$ cat src/rtl/uart_pkg.sv
// uart_pkg: constants and types shared by the debug-link UART transmitter and
// receiver so both ends agree on bit timing and frame length.
package uart_pkg;

  // Last value of the per-bit clock counter; one bit lasts BAUD_END+1 clocks.
  // 56 keeps simulation short; use calc_baud_end() for a real board.
  localparam int BAUD_END = 56;

  // Counter value at which a bit is sampled (its midpoint).
  localparam int BAUD_MID = BAUD_END / 2;

  // Index of the stop bit within a frame (start = 0, data = 1..8, stop = 9).
  localparam int BIT_END = 9;

  // Receiver states: waiting for a start edge, validating the start bit,
  // collecting the eight data bits, checking the stop bit.
  typedef enum logic [1:0] {
    IDLE  = 2'd0,
    START = 2'd1,
    DATA  = 2'd2,
    STOP  = 2'd3
  } rx_state_t;

  // Derives BAUD_END from the system clock and line rate for a board build.
  function automatic int calc_baud_end(input int clk_hz, input int baud_rate);
    return (clk_hz / baud_rate) - 1;
  endfunction

endpackage

$ cat src/rtl/uart_sync_edge.sv
// uart_sync_edge: brings the asynchronous serial line into the clock domain
// with two flops and flags a high-to-low transition of the synchronised line.
// All flops reset to 1, the idle level of the line, so leaving reset with the
// line already low never looks like a start edge.
module uart_sync_edge (
  input  logic clk,
  input  logic rstn,
  input  logic rx,
  output logic rx_s2,
  output logic fall
);

  logic r_rx_s1;
  logic r_rx_s2;
  logic r_rx_d;

  // Two-stage metastability filter plus one history stage for edge detection.
  always_ff @(posedge clk or negedge rstn) begin
    if (!rstn) begin
      r_rx_s1 <= 1'b1;
      r_rx_s2 <= 1'b1;
      r_rx_d  <= 1'b1;
    end else begin
      r_rx_s1 <= rx;
      r_rx_s2 <= r_rx_s1;
      r_rx_d  <= r_rx_s2;
    end
  end

  assign rx_s2 = r_rx_s2;
  assign fall  = r_rx_d & ~r_rx_s2;

endmodule

$ cat src/rtl/uart_rx.sv
// uart_rx: serial-to-parallel receiver for the SDRAM test-harness debug link.
// Frame: 1 start bit (0), 8 data bits LSB first, 1 stop bit (1), no parity.
// Each bit is sampled at its midpoint; a good frame updates rx_data with a
// one-cycle rx_valid pulse, a low stop bit gives a one-cycle rx_err pulse.
// The receiver returns to IDLE at mid-stop so the next start edge has half a
// bit of margin, which lets back-to-back transmitter frames through.
module uart_rx #(
  parameter int BAUD_END = uart_pkg::BAUD_END
) (
  input  logic       clk,
  input  logic       rstn,
  input  logic       rx,
  output logic [7:0] rx_data,
  output logic       rx_valid,
  output logic       rx_err,
  output logic       rx_busy
);

  import uart_pkg::*;

  localparam int CW = $clog2(BAUD_END + 1);
  localparam logic [CW-1:0] CNT_END = CW'(BAUD_END);
  localparam logic [CW-1:0] CNT_MID = CW'(BAUD_END / 2);

  logic            w_rx_s2;
  logic            w_fall;

  rx_state_t       r_state;
  rx_state_t       w_state_nxt;
  logic [CW-1:0]   r_baud_cnt;
  logic [CW-1:0]   w_baud_cnt_nxt;
  logic [2:0]      r_bit_idx;
  logic [2:0]      w_bit_idx_nxt;
  logic [7:0]      r_shreg;
  logic [7:0]      w_shreg_nxt;
  logic [7:0]      r_rx_data;
  logic [7:0]      w_rx_data_nxt;
  logic            r_rx_valid;
  logic            w_rx_valid_nxt;
  logic            r_rx_err;
  logic            w_rx_err_nxt;
  logic            w_cnt_mid;
  logic            w_cnt_end;

  uart_sync_edge u_sync (
    .clk   (clk),
    .rstn  (rstn),
    .rx    (rx),
    .rx_s2 (w_rx_s2),
    .fall  (w_fall)
  );

  assign w_cnt_mid = (r_baud_cnt == CNT_MID);
  assign w_cnt_end = (r_baud_cnt == CNT_END);

  // Next-state and datapath decisions; everything holds unless a state acts.
  always_comb begin
    w_state_nxt    = r_state;
    w_baud_cnt_nxt = w_cnt_end ? '0 : r_baud_cnt + 1'b1;
    w_bit_idx_nxt  = r_bit_idx;
    w_shreg_nxt    = r_shreg;
    w_rx_data_nxt  = r_rx_data;
    w_rx_valid_nxt = 1'b0;
    w_rx_err_nxt   = 1'b0;

    case (r_state)
      IDLE: begin
        w_baud_cnt_nxt = '0;
        if (w_fall) begin
          w_state_nxt = START;
        end
      end

      START: begin
        if (w_cnt_mid && w_rx_s2) begin
          w_state_nxt    = IDLE;
          w_baud_cnt_nxt = '0;
        end else if (w_cnt_end) begin
          w_state_nxt   = DATA;
          w_bit_idx_nxt = 3'd0;
        end
      end

      DATA: begin
        if (w_cnt_mid) begin
          w_shreg_nxt = {w_rx_s2, r_shreg[7:1]};
        end
        if (w_cnt_end) begin
          if (r_bit_idx == 3'd7) begin
            w_state_nxt = STOP;
          end else begin
            w_bit_idx_nxt = r_bit_idx + 3'd1;
          end
        end
      end

      STOP: begin
        if (w_cnt_mid) begin
          w_state_nxt    = IDLE;
          w_baud_cnt_nxt = '0;
          if (w_rx_s2) begin
            w_rx_data_nxt  = r_shreg;
            w_rx_valid_nxt = 1'b1;
          end else begin
            w_rx_err_nxt = 1'b1;
          end
        end
      end

      default: begin
        w_state_nxt    = IDLE;
        w_baud_cnt_nxt = '0;
      end
    endcase
  end

  // State, counters and output registers; reset discards any partial frame.
  always_ff @(posedge clk or negedge rstn) begin
    if (!rstn) begin
      r_state    <= IDLE;
      r_baud_cnt <= '0;
      r_bit_idx  <= 3'd0;
      r_shreg    <= 8'h00;
      r_rx_data  <= 8'h00;
      r_rx_valid <= 1'b0;
      r_rx_err   <= 1'b0;
    end else begin
      r_state    <= w_state_nxt;
      r_baud_cnt <= w_baud_cnt_nxt;
      r_bit_idx  <= w_bit_idx_nxt;
      r_shreg    <= w_shreg_nxt;
      r_rx_data  <= w_rx_data_nxt;
      r_rx_valid <= w_rx_valid_nxt;
      r_rx_err   <= w_rx_err_nxt;
    end
  end

  assign rx_data  = r_rx_data;
  assign rx_valid = r_rx_valid;
  assign rx_err   = r_rx_err;
  assign rx_busy  = (r_state != IDLE);

endmodule

$ cat config.mk
export PLATFORM = ihp-sg13g2
export DESIGN_NAME = uart_rx
export DESIGN_NICKNAME = d
export VERILOG_FILES = /design/src/rtl/uart_pkg.sv /design/src/rtl/uart_sync_edge.sv /design/src/rtl/uart_rx.sv
export SDC_FILE = /design/constraint.sdc
export NUM_CORES = 1
export LEC_CHECK = 0
export BUFFER_PORTS_ARGS = -buffer_cell sg13g2_buf_4
export CAP_MARGIN = 25
export CORE_MARGIN = 24
export CORE_UTILIZATION = 55
export CTS_CLUSTER_DIAMETER = 150
export DETAILED_ROUTE_END_ITERATION = 16
export PLACE_DENSITY = 0.79
export SKIP_LAST_GASP = 1
export SYNTH_ARGS = -nofsm -noshare
export SYNTH_HDL_FRONTEND = slang
export SYNTH_HIERARCHICAL = 1
export SYNTH_SLANG_ARGS = --single-unit
$ cat constraint.sdc
create_clock -name clk -period 2.6 [get_ports clk]
set_clock_uncertainty 0.15 [all_clocks]
set_input_delay 0.39 -clock clk [delete_from_list [all_inputs] [get_ports clk]]
set_output_delay 0.39 -clock clk [all_outputs]
set_load 0.01 [all_outputs]
$ cat ihp-sg13g2_excerpts/config.mk
# Some lines of ihp-sg13g2/config.mk
# A value set with ?= is a default, which the design's own settings replace.
export DONT_USE_CELLS += \
sg13g2_lgcp_1 \
sg13g2_sighold \
sg13g2_slgcp_1 \
sg13g2_dfrbp_2
export IO_PLACER_V ?= Metal2
export IO_PLACER_H ?= Metal3
export CORE_MARGIN ?= 17.5
export PLACE_DENSITY ?= 0.65
export MIN_ROUTING_LAYER    ?= Metal2
export MAX_ROUTING_LAYER    ?= Metal5
$ cat ihp-sg13g2_excerpts/tech.lef
# Some lines of ihp-sg13g2/lef/sg13g2_tech.lef
LAYER Metal1
  TYPE ROUTING ;
  DIRECTION HORIZONTAL ;
  PITCH 0.42 ;
  WIDTH 0.16 ;
END Metal1
LAYER Metal2
  TYPE ROUTING ;
  DIRECTION VERTICAL ;
  PITCH 0.48 ;
  WIDTH 0.20 ;
END Metal2
LAYER Metal3
  TYPE ROUTING ;
  DIRECTION HORIZONTAL ;
  PITCH 0.42 ;
  WIDTH 0.20 ;
END Metal3
LAYER Metal4
  TYPE ROUTING ;
  DIRECTION VERTICAL ;
  PITCH 0.48 ;
  WIDTH 0.20 ;
END Metal4
LAYER Metal5
  TYPE ROUTING ;
  DIRECTION HORIZONTAL ;
  PITCH 0.42 ;
  WIDTH 0.20 ;
END Metal5
# Some lines of ihp-sg13g2/lef/sg13g2_stdcell.lef
SITE CoreSite
  CLASS CORE ;
  SIZE 0.48 BY 3.78 ;
END CoreSite
$ cat ihp-sg13g2_excerpts/setRC.tcl
# Some lines of ihp-sg13g2/setRC.tcl
# Resistance in kohm and capacitance in pF, per um of wire. Final timing uses extracted values instead.
set_layer_rc -layer Metal2 -resistance 2.53519E-03 -capacitance 1.69121E-04
set_layer_rc -layer Metal3 -resistance 1.54329E-03 -capacitance 1.82832E-04
set_layer_rc -layer Metal4 -resistance 6.31424E-04 -capacitance 1.66454E-04
set_layer_rc -layer Metal5 -resistance 6.84051E-04 -capacitance 8.57431E-05
set_wire_rc -signal -resistance 2.07259E-03 -capacitance 1.73072E-04
set_wire_rc -clock -resistance 2.48603E-03 -capacitance 1.44812E-04
$ cat ihp-sg13g2_excerpts/cells.lib
/* Parts of the Liberty data used for synthesis and timing (excerpt, values as in the source).
   Cells: for some kinds of gate, the type with the most total area after synthesis of run 1. Some
   cells of the worst setup path after synthesis of run 1 are included. Some of that path's arcs
   have their delay table, with only the index points near the path's slews and loads. Of an arc's
   conditions, only those that set its delay on the path are kept. Further tables are examples, with
   their first few index points only. Everything else is left out. */
/* ihp-sg13g2/lib/sg13g2_stdcell_typ_1p20V_25C.lib */
library (sg13g2_stdcell_typ_1p20V_25C) {
  delay_model : table_lookup;
  capacitive_load_unit (1,pf);
  leakage_power_unit : "1pW";
  time_unit : "1ns";
  voltage_unit : "1V";
  nom_temperature : 25;
  nom_voltage : 1.2;
  operating_conditions (sg13g2_stdcell_typ_1p20V_25C) {
    process : 1;
    temperature : 25;
    voltage : 1.2;
  }
  lu_table_template (TIMING_DELAY_7x7ds1) {
    variable_1 : input_net_transition;
    variable_2 : total_output_net_capacitance;
  }
  power_lut_template (passive_POWER_7x1ds1) {
    variable_1 : input_transition_time;
  }
  cell (sg13g2_dfrbpq_1) {
    area : 48.9888;
    cell_leakage_power : 510.516;
    pin (Q) {
      direction : "output";
      function : "IQ";
      timing () {
        related_pin : "CLK";
        timing_sense : non_unate;
        timing_type : rising_edge;
        cell_rise (TIMING_DELAY_7x7ds1) {
          index_1 ("0.0186, 0.0966");
          index_2 ("0.001, 0.0234");
          values ( \
            "0.156312, 0.221556", \
            "0.193883, 0.259702" \
          );
        }
      }
    }
    pin (CLK) {
      direction : "input";
      capacitance : 0.00276968;
      internal_power () {
        rise_power (passive_POWER_7x1ds1) {
          index_1 ("0.0186, 0.0966");
          values ( \
            "0.0110468, 0.0106605" \
          );
        }
      }
    }
    pin (D) {
      direction : "input";
      capacitance : 0.00141962;
    }
    pin (RESET_B) {
      direction : "input";
      capacitance : 0.00508666;
    }
    ff (IQ,IQN) {
      clear : "RESET_B'";
      clocked_on : "CLK";
      next_state : "D";
    }
  }
  cell (sg13g2_mux2_2) {
    area : 19.9584;
    cell_leakage_power : 309.292;
    pin (X) {
      direction : "output";
      function : "(!S*A0)+(S*A1)";
      timing () {
        related_pin : "S";
        timing_sense : negative_unate;
        timing_type : combinational;
        when : "(A0 * !A1)";
        cell_fall (TIMING_DELAY_7x7ds1) {
          index_1 ("0.3294, 0.6408, 1.263");
          index_2 ("0.001, 0.0468, 0.078");
          values ( \
            "0.245266, 0.323874, 0.36169", \
            "0.28999, 0.36845, 0.406695", \
            "0.352524, 0.431608, 0.469421" \
          );
        }
      }
    }
    pin (A0) {
      direction : "input";
      capacitance : 0.00277208;
    }
    pin (A1) {
      direction : "input";
      capacitance : 0.00287527;
    }
    pin (S) {
      direction : "input";
      capacitance : 0.00504218;
    }
  }
  cell (sg13g2_nand2_2) {
    area : 10.8864;
    pin (Y) {
      direction : "output";
      function : "!(A*B)";
      timing () {
        related_pin : "B";
        timing_sense : negative_unate;
        timing_type : combinational;
        cell_fall (TIMING_DELAY_7x7ds1) {
          index_1 ("0.0186, 0.0966, 0.174");
          index_2 ("0.001, 0.0468, 0.078");
          values ( \
            "0.0335398, 0.133185, 0.199677", \
            "0.0573555, 0.170153, 0.237361", \
            "0.0707263, 0.201703, 0.271956" \
          );
        }
      }
    }
    pin (A) {
      direction : "input";
      capacitance : 0.00559162;
    }
    pin (B) {
      direction : "input";
      capacitance : 0.00571313;
    }
  }
  cell (sg13g2_nor2b_2) {
    area : 12.7008;
    pin (Y) {
      direction : "output";
      function : "!(A+!B_N)";
      timing () {
        related_pin : "B_N";
        timing_sense : positive_unate;
        timing_type : combinational;
        cell_rise (TIMING_DELAY_7x7ds1) {
          index_1 ("0.0186, 0.0966");
          index_2 ("0.001, 0.0468");
          values ( \
            "0.0785573, 0.213982", \
            "0.116584, 0.252127" \
          );
        }
      }
    }
    pin (A) {
      direction : "input";
      capacitance : 0.00567165;
    }
    pin (B_N) {
      direction : "input";
      capacitance : 0.00268047;
    }
  }
  cell (sg13g2_nor4_2) {
    area : 21.7728;
    pin (Y) {
      direction : "output";
      function : "!(A+B+C+D)";
      timing () {
        related_pin : "D";
        timing_sense : negative_unate;
        timing_type : combinational;
        cell_rise (TIMING_DELAY_7x7ds1) {
          index_1 ("0.0186, 0.0966");
          index_2 ("0.001, 0.0468, 0.078");
          values ( \
            "0.0622659, 0.339914, 0.524625", \
            "0.0865372, 0.365531, 0.550956" \
          );
        }
      }
    }
    pin (A) {
      direction : "input";
      capacitance : 0.00575888;
    }
    pin (B) {
      direction : "input";
      capacitance : 0.00571716;
    }
    pin (C) {
      direction : "input";
      capacitance : 0.00567206;
    }
    pin (D) {
      direction : "input";
      capacitance : 0.00553397;
    }
  }
  cell (sg13g2_o21ai_1) {
    area : 9.072;
    cell_leakage_power : 126.64;
    pin (Y) {
      direction : "output";
      function : "!((A1+A2)*B1)";
    }
    pin (A1) {
      direction : "input";
      capacitance : 0.00337155;
    }
    pin (A2) {
      direction : "input";
      capacitance : 0.0033406;
    }
    pin (B1) {
      direction : "input";
      capacitance : 0.00320963;
    }
  }
}
* Yosys cells after proc, flatten, opt, wreduce, memory -nomap -nowiden *
Cells that the tools add are included.

operators by class
  $mul = 0
  reduce and logical (&&, ||, !) cells = 8
  shifts and indexed selects = 0
  $lt $le $gt $ge = 0
  bitwise logic cells = 2
  muxes and demuxes = 22
  div/mod/pow operators = 0
  equal/unequal tests = 14
  $add $sub $neg = 2

operators with widths
  kind                 count
  $mux 6               3
  $pmux 6 s3           1
  $mux 2               6
  $mux 3               4
  $ne 2x2->1 const B   6
  $reduce_and 5->1     2
  $pmux 2 s4           1
  $add 6x1->6 const B  1
  $eq 6x5->1 const B   1
  $eq 6x6->1 const B   1
  $mux 1               6
  $pmux 3 s2           1
  $eq 2x2->1 const B   2
  $reduce_bool 2->1    2
  $add 3x1->3 const B  1
  $eq 3x3->1 const B   1
  $ne 3x3->1 const B   1
  $reduce_and 3->1     1
  $eq 2x1->1 const B   1
  $logic_not 2->1      1
  $ne 2x1->1 const B   1
  $reduce_and 2->1     1
  $and 1x1->1          1
  $logic_and 1x1->1    1
  $not 1->1            1

storage, ports and cells
  register bits = 32
  RAM bits = 0
  memories = 0
  bits of input ports = 3
  bits in latches = 0
  memory bits (read-only) = 0

* Logic depth before layout (Yosys ltp) *
Gate-level depths: netlist of run 1.

  depth after elaboration = 4
  mapped depth = 6
  mapped depth without buffers = 5

* By module *
The synthesis of run 1 kept the hierarchy.

by module, submodules not included
  module          cells an instance  times used  area each (µm²)  seq. area each (µm²)
  uart_rx         110                1           2398.6           1420.7
  uart_sync_edge  6                  1           170.6            147.0

* Worst setup path after synthesis of run 1 *
No wires, ideal clock.

  kind = register to register
  start = register r_baud_cnt[2]
  end = register r_shreg[0]
  clock period less this slack = 1.262 ns
  cell stages (with the launch flop) = 5
  path buffers = 0
  setup slack = 1.338 ns
  arrival time = 0.988 ns
  path through = dfrbpq_1 -> nor2b_2 -> nand2_2 -> nor4_2 -> mux2_2

between the ends
  cells in the longest elaborated chain, start to end = 2

ends and longest elaborated chain
  item                        line            text
  from (decl)                 uart_rx.sv:30   logic [CW-1:0] r_baud_cnt;
  from (signal assigned)      uart_rx.sv:129  r_baud_cnt <= w_baud_cnt_nxt;
  $eq 6x5->1                  uart_rx.sv:53   assign w_cnt_mid = (r_baud_cnt == CNT_MID);
  $reduce_and 2->1 (no line)  -
  to (signal assigned)        uart_rx.sv:131  r_shreg <= w_shreg_nxt;
  to (decl)                   uart_rx.sv:34   logic [7:0] r_shreg;

Every way passes these cells.
A chain may end at the register's enable or synchronous reset.

* Worst setup path in the final report of run 1 *
  start = register r_state[1]
  end = output rx_busy

between the ends
  cells in the longest elaborated chain, start to end = 1

ends and longest elaborated chain
  item                    line            text
  from (decl)             uart_rx.sv:28   rx_state_t r_state;
  from (signal assigned)  uart_rx.sv:128  r_state <= w_state_nxt;
  $reduce_bool 2->1       uart_rx.sv:141  assign rx_busy = (r_state != IDLE);
  to (decl)               uart_rx.sv:16   output logic rx_busy

Every way passes these cells.

* Use of the excerpt's cells after synthesis of run 1 *
instances and area
  cell                           count  total area (µm²)
  dfrbpq_1                       32     1567.6
  mux2_2                         8      159.7
  o21ai_1                        7      63.5
  nor4_2                         2      43.5
  nor2b_2                        2      25.4
  nand2_2                        2      21.8
  types not in the excerpt (23)  63     687.6
  total                          116    2569.1

* Slew, load and delay along the worst setup path after synthesis of run 1 *
No wires, ideal clock.

start of the path
  kind = register to register
  launch clock arrival = 0.0000 ns

arc by arc
  cell      arc       edges         input transition (ns)  load (pF)  arc delay (ns)  arrival at the output (ns)
  dfrbpq_1  CLK to Q  rise to rise  0.0000                 0.0187     0.1988          0.1988
  nor2b_2   B_N to Y  rise to rise  0.0850                 0.0145     0.1510          0.3498
  nand2_2   B to Y    rise to fall  0.0862                 0.0082     0.0716          0.4213
  nor4_2    D to Y    fall to rise  0.0432                 0.0407     0.3110          0.7324
  mux2_2    S to X    rise to fall  0.3942                 0.0014     0.2553          0.9877

at the end point
  arrival time = 0.9877 ns
  data required time = 2.3261 ns
  setup slack = 1.3384 ns

==> results of run 1 <==
-- registers in the layout, indices dropped and copies added (netlist names), 2 cells and up --
register    count
r_shreg         8
rx_data         8
r_baud_cnt      6
r_bit_idx       3
r_state         2
-- kinds of logic after synthesis --
family	Yosys count	share of synthesized area [%]
xor gates and xnor gates	3	1.69
DFF	32	61.0
buffers and inverters	11	3.46
and+or+nand+nor	37	15.2
AOI/OAI and AO/OA	17	6.78
muxes	16	11.9
-- layer usage --
| metal | vias to the layer above | wire (um) | track usage [%] |
|---|---|---|---|
| Metal1 | 487 | - | - |
| Metal2 | 435 | 1960 | 11.1 |
| Metal3 | 54 | 1700 | 6.55 |
| Metal4 | 0 | 300 | 0.510 |
| Metal5 | - | 0 | 0 |
-- path summary, 6_finish.rpt --
| path | from | end | slack, ps | cells past startpoint |
|---|---|---|---|---|
| max | r_state[1] | rx_busy | 1120 | 4 |
| min | u_sync/r_rx_s1 | u_sync/rx_s2 | 40 | 0 |
| max reg2reg | r_state[0] | rx_data[7] | 1120 | 5 |
| min reg2reg | u_sync/r_rx_s1 | u_sync/rx_s2 | 40 | 0 |
| max in group asynchronous | rstn | rx_data[1] | 1620 | 3 |
| min in group asynchronous | rstn | rx_data[6] | 200 | 1 |
-- cell usage after synthesis --
cell	count
a22oi_1	2
mux2_1	8
nor4_2	2
xor2_1	1
nand2b_1	2
nand4_1	2
inv_1	7
nor3_2	1
xnor2_1	2
a221oi_1	3
and3_1	1
buf_1	1
nand3_1	3
and2_1	2
nand2_2	2
or3_2	1
or2_1	1
and4_1	1
nor2_1	4
nand2_1	4
a21oi_1	5
mux2_2	8
nor3_1	5
nor2b_1	2
or3_1	2
o21ai_1	7
dfrbpq_1	32
nor2b_2	2
buf_4	3
-- metrics by stage --
| step | area, um2 | setup WS, ps |
|---|---|---|
| 3_5_place_dp | 2760 | 1140 |
| 4_1_cts | 2840 | 1110 |
| 5_1_grt | 2840 | 989 |
| 3_3_place_gp | 2760 | 1190 |
| 6_report | 2840 | 1120 |
| 2_1_floorplan | 2570 | 1340 |
-- report_power, final --
group | switching [mW] | internal [mW] | total, mW
registers | 0.0471 | 0.731 | 0.778
logic | 0.0790 | 0.0679 | 0.147
clock network | 0.0961 | 0.0675 | 0.164
-- critical path: cells and delay by family, from the launching register on --
| family | cells | cell delay, ps |
|---|---|---|
| buffers and inverters | 3 | 340 |
| flip-flops | 1 | 220 |
| AND/OR/NAND/NOR | 1 | 160 |
-- final cells by class --
class                      count  area share [%]
sequential                    32            55.2
multi-input combinational     73            32.1
timing repair buffer          20            8.43
clock buffer                   9            2.88
inverter                       7            1.34
==> results.tsv, run 1 <==
stage	metric	value	unit
sta	hold_viol_final	0	
finish	multi_input_area	913	um2
finish	n_antenna_cell	0	
grt	grt_pass1_vias	998	
sta	tns	0	ps
die	die_area	13500	um2
grt	antenna_found_initial	0	
synthesis	ys_seq_elements	32	
critical_path	crit_slowest_cell	dfrbpq_1	
routing	drtIter0Drc	103	
critical_path	end_kind	primary output	
critical_path	cp_max_fo	8	
routing	antenna_left	0	
routing	vias_per_cell	6.92	
clocking	tritoncts	done	
clocking	numCtsBuffers	9	
finish	n_fill_cell	199	
finish	finalNonFillerCells	141	
synthesis	yosysSeqAreaShare	61.0	%
routing	wire_per_inst	28.1	um
critical_path	crit_type	register to primary output	
critical_path	required	2060	ps
synthesis	syn_avg_cell_area	22.1	um2
finish	layout_common_cells	dfrbpq_1, buf_4, buf_2, mux2_2, mux2_1	
power	p_leak	115	nW
routing	drtPass1Iterations	4	
sta	grt_setup_unrepaired	false	
clocking	clockBufferDepth	2	
die	taps	0	
synthesis	syn_area	2570	um2
finish	synthToLayoutAreaGrowth	10.5	%
sta	slew_headroom	80.4	%
worst_hold_path	hold_class	register to register	
power	power.density	383	nW/um2
synthesis	ys.warnings.count	4	
synthesis	ys_types	29	
finish	final_core_util	64.8	%
die	die_h	116	um
clocking	cts-hold-fix-buffers	0	
sta	fin_crit	1480	ps
routing	via_count	976	
synthesis	synth_top_area_share	61.0	%
routing	drcViolationCount	0	
die	start_util	58.7	%
power	irDropWorstVdd	2.36	mV
clocking	ctsResizeCount	0	
finish	final_common_cell	dfrbpq_1	
clocking	cts-htree-levels	3	
synthesis	synth.area.top_cells	dfrbpq_1, mux2_2, mux2_1	
clocking	root_buffer	buf_2	
grt	grt_pass1_wl	6.49	mm
flow_run	cap_violations	0	
critical_path	crit_chain	buf_1, nor2_1, inv_1, buf_4	
placed_design	gp_congestion	0.488	
critical_path	critPathArrivalTime	940	ps
clocking	path_clk_slew	50	ps
clocking	clk-insertion-delay-late	230	ps
critical_path	cp-start-kind	register	
synthesis	syn_inst	116	
sta	fmax	675	MHz
grt	grt-ovfl-total	0	
sta	fin_hold_ws	44.3	ps
critical_path	max_stage_delay	220	ps
placed_design	dp.cells	132	
die	die_width	116	um
die	rows	17	
synthesis	synth_nets	119	
placed_design	hpwl	3.04	mm
power	p_total	1.09	mW
sta	drv_fanout	0	
finish	nNetsFinal	146	
die	ios	14	
clocking	clock-sinks	32	
sta	worst_pin_slew	491	ps
clocking	post-cts-setup-buffers	0	
routing	wl	3.96	mm
sta	drv_slew	0	
placed_design	numPortBuffers	13	
sta	finalSetupViolations	0	
die	core-area	4380	um2
grt	grt_usage	4.40	%
outcome	status	complete, no violations	
synthesis	yosysTopAreaCell	dfrbpq_1	
finish	seq_area	1570	um2
finish	drive_gt1_share	27.0	%
grt	grt_max_degree	9	
sta	finalCritPeriodShare	57.0	%
(Power assumes the default switching activity.)
==> run 2: changes to the inputs <==
Settings changed: ABC_AREA from default to 1, CORE_ASPECT_RATIO from default to 1.25, CORE_UTILIZATION 55 to 51, PLACE_DENSITY 0.79 to 0.77.
Clock period 2.6 ns to 1.31 ns, I/O delays scaled along.
==> results.tsv, run 2 <==
stage	metric	value	unit	change
worst_hold_path	hold_class	input port to async pin		
finish	design_area	2940	um2	+3.7%
die	die_width	111	um	-4.6%
critical_path	r2r_slack	100	ps	-1020 ps
power	p_leak	129	nW	+13%
critical_path	crit_chain	nand2_2, nor2_2, nand3_1, nor2_2, buf_1, mux2_2		
routing	drcViolationCount	0		unchanged
sta	finalCritPeriodShare	92.6	%	
sta	drv_fanout	0		unchanged
critical_path	end_kind	register		
critical_path	crit_slowest_cell	dfrbpq_1		
finish	drive_gt1_share	23.2	%	-3.8 points
finish	final_core_util	61.9	%	-2.9 points
placed_design	dpl-instance-area	2770	um2	+0.39%
power	power.density	710	nW/um2	+85%
synthesis	synth-compound-area-share	8.31	%	+1.5 points
clocking	tritoncts	done		
synthesis	yosysMostFrequentCell	dfrbpq_1		
finish	n_antenna_cell	0		unchanged
placed_design	hpwl	2.72	mm	-10%
clocking	path_clk_slew	40	ps	about the same
die	core-area	4750	um2	+8.5%
routing	antenna_left	0		unchanged
outcome	status	complete, no violations		
synthesis	ys_types	23		-21%
die	start_util	53.3	%	-5.4 points
grt	grt_pass1_vias	1005		+0.70%
critical_path	required	1260	ps	-800 ps
critical_path	crit_type	register to register		
routing	vias_per_cell	5.77		-17%
synthesis	synth_comb_area_leader	simple AND/OR/NAND/NOR gates		
sta	fin_hold_ws	30.8	ps	-13.5 ps
synthesis	synth_nets	146		+23%
clocking	root_buffer	buf_4		
sta	hold_viol_final	0		unchanged
die	rows	20		+3
synthesis	yosysTopAreaCell	dfrbpq_1		
placed_design	gp_congestion	0.467		-4.5%
sta	tns	0	ps	unchanged
critical_path	crit_top_cell	nor2_2		
critical_path	cp-start-kind	register		
synthesis	synth_xor_area_share	1.15	%	-0.55 points
synthesis	synth.area.top_cells	dfrbpq_1, nand2_1, nor2_1		
power	irDropWorstVdd	5.79	mV	+150%
routing	via_count	1021		+4.6%
sta	slew_headroom	90.5	%	+10 points
routing	wire_per_inst	20.5	um	-27%
finish	n_fill_cell	249		+25%
synthesis	syn_inst	143		+23%
grt	grt_usage	4.03	%	-0.37 points
critical_path	max_stage_delay	220	ps	about the same
clocking	clockBufferDepth	2		unchanged
die	taps	0		unchanged
clocking	cts-htree-levels	3		unchanged
placed_design	numPortBuffers	13		unchanged
die	die_area	14100	um2	+4.0%
grt	grt_pass1_wl	6.02	mm	-7.3%
routing	wl	3.62	mm	-8.6%
synthesis	synthSimpleGateAreaFrac	20.2	%	+5.0 points
flow_run	cap_violations	0		unchanged
synthesis	ys_seq_elements	32		unchanged
power	p_total	2.09	mW	+92%
routing	drtPass1Iterations	4		unchanged
critical_path	cp_max_fo	5		-3
grt	antenna_found_initial	0		unchanged
sta	fmax	824	MHz	
clocking	numCtsBuffers	9		unchanged
sta	grt_setup_unrepaired	false		
sta	drv_slew	0		unchanged
clocking	clock-sinks	32		unchanged
grt	grt-ovfl-total	0		unchanged
synthesis	yosysSeqAreaShare	61.9	%	+0.87 points
synthesis	synth_top_area_share	61.9	%	+0.87 points
finish	nNetsFinal	182		+25%
die	die_h	127	um	+9.0%
synthesis	syn_area	2530	um2	-1.4%
sta	worst_pin_slew	239	ps	-252 ps
finish	layout_common_cells	dfrbpq_1, buf_4, nand2_1, inv_1, nor2_1		
routing	drtIter0Drc	98		-4.9%
synthesis	netlist_top_cells_count	dfrbpq_1, nand2_1, inv_1		
finish	synthToLayoutAreaGrowth	16.3	%	
finish	final_common_cell	dfrbpq_1		
grt	grt_max_degree	9		unchanged
sta	finalSetupViolations	0		unchanged
sta	fin_crit	1210	ps	
synthesis	syn_avg_cell_area	17.7	um2	-20%
synthesis	ys.warnings.count	4		unchanged
die	ios	14		unchanged
synthesis	yosys_most_used_dff	dfrbpq_1		
clocking	clk-insertion-delay-late	220	ps	about the same
synthesis	muxShareOfSynthArea	1.50	%	-10 points
critical_path	critPathArrivalTime	1170	ps	+230 ps
-- run 2: cell types whose count changed after synthesis, sizes merged, moves of 3 or more --
cell | previous run | this run
mux2 | 16 | 2
nand2 | 6 | 22
inv | 7 | 22
a221oi | 3 | 0
a21oi | 5 | 11
or3 | 3 | 0
nor2 | 4 | 22
nor3 | 6 | 3
o21ai | 7 | 11
-- run 2: final cells by class --
| cell class | instances | area, um2 | share of cell area, % |
|---|---|---|---|
| sequential | 32 | 1570 | 53.2 |
| clock buffer | 9 | 131 | 4.44 |
| inverter | 22 | 136 | 4.62 |
| multi-input combinational | 86 | 793 | 26.9 |
| timing repair buffer | 28 | 318 | 10.8 |
-- run 2: worst paths after layout --
| check | from | endpoint | cells after the start |
|---|---|---|---|
| max | r_baud_cnt[3] | rx_data[0] | 6 |
| min | rstn | r_shreg[5] | 1 |
| min in group clk | u_sync/r_rx_s1 | u_sync/rx_s2 | 0 |
| max reg2reg | r_baud_cnt[3] | rx_data[0] | 6 |
| max in group asynchronous | rstn | rx_data[4] | 2 |
| min reg2reg | u_sync/r_rx_s1 | u_sync/rx_s2 | 0 |
-- run 2: logic make-up (layout without fill, tap and decap cells) --
family / after synthesis / in the layout
compound gates: 22 / 22
flops: 32 / 32
buf+inv: 25 / 59
mux: 2 / 2
simple gates: 60 / 60
xor+xnor: 2 / 2
-- run 2: what timing repair did --
| item | in CTS | in global routing |
|---|---|---|
| setup buffers | 0 | 3 |
| hold endpoints to repair | 1 | 0 |
| hold buffers | 1 | 0 |
| setup endpoints to repair | 0 | 7 |
| gates resized for setup | 0 | 3 |
-- run 2: worst max-delay path: cells and delay by family (launching register included) --
| family | cells | cell delay [ps] |
|---|---|---|
| and+or+nand+nor | 4 | 470 |
| buffers and inverters | 1 | 100 |
| muxes | 1 | 170 |
| DFF | 1 | 220 |
-- run 2: routing by layer --
metal / up-vias / wire length, um / global-route usage (%)
Metal5: - / 0 / 0
Metal4: 0 / 102 / 0.171
Metal3: 23 / 1490 / 5.62
Metal2: 448 / 2030 / 11.0
Metal1: 550 / - / -
-- run 2: where the power goes --
part           internal [mW]  total (mW)  switching (mW)
Sequential              1.39        1.43          0.0389
Combinational         0.0748       0.195           0.120
Clock                  0.250       0.468           0.217
Total                   1.71        2.09           0.376
-- run 2: metrics by stage --
stage / instances / worst slack, ps
floorplan: 143 / 234
global placement: 164 / 117
detailed placement: 164 / 57.2
CTS: 174 / 34.6
global route: 177 / 0.0583
finish: 177 / 96.9
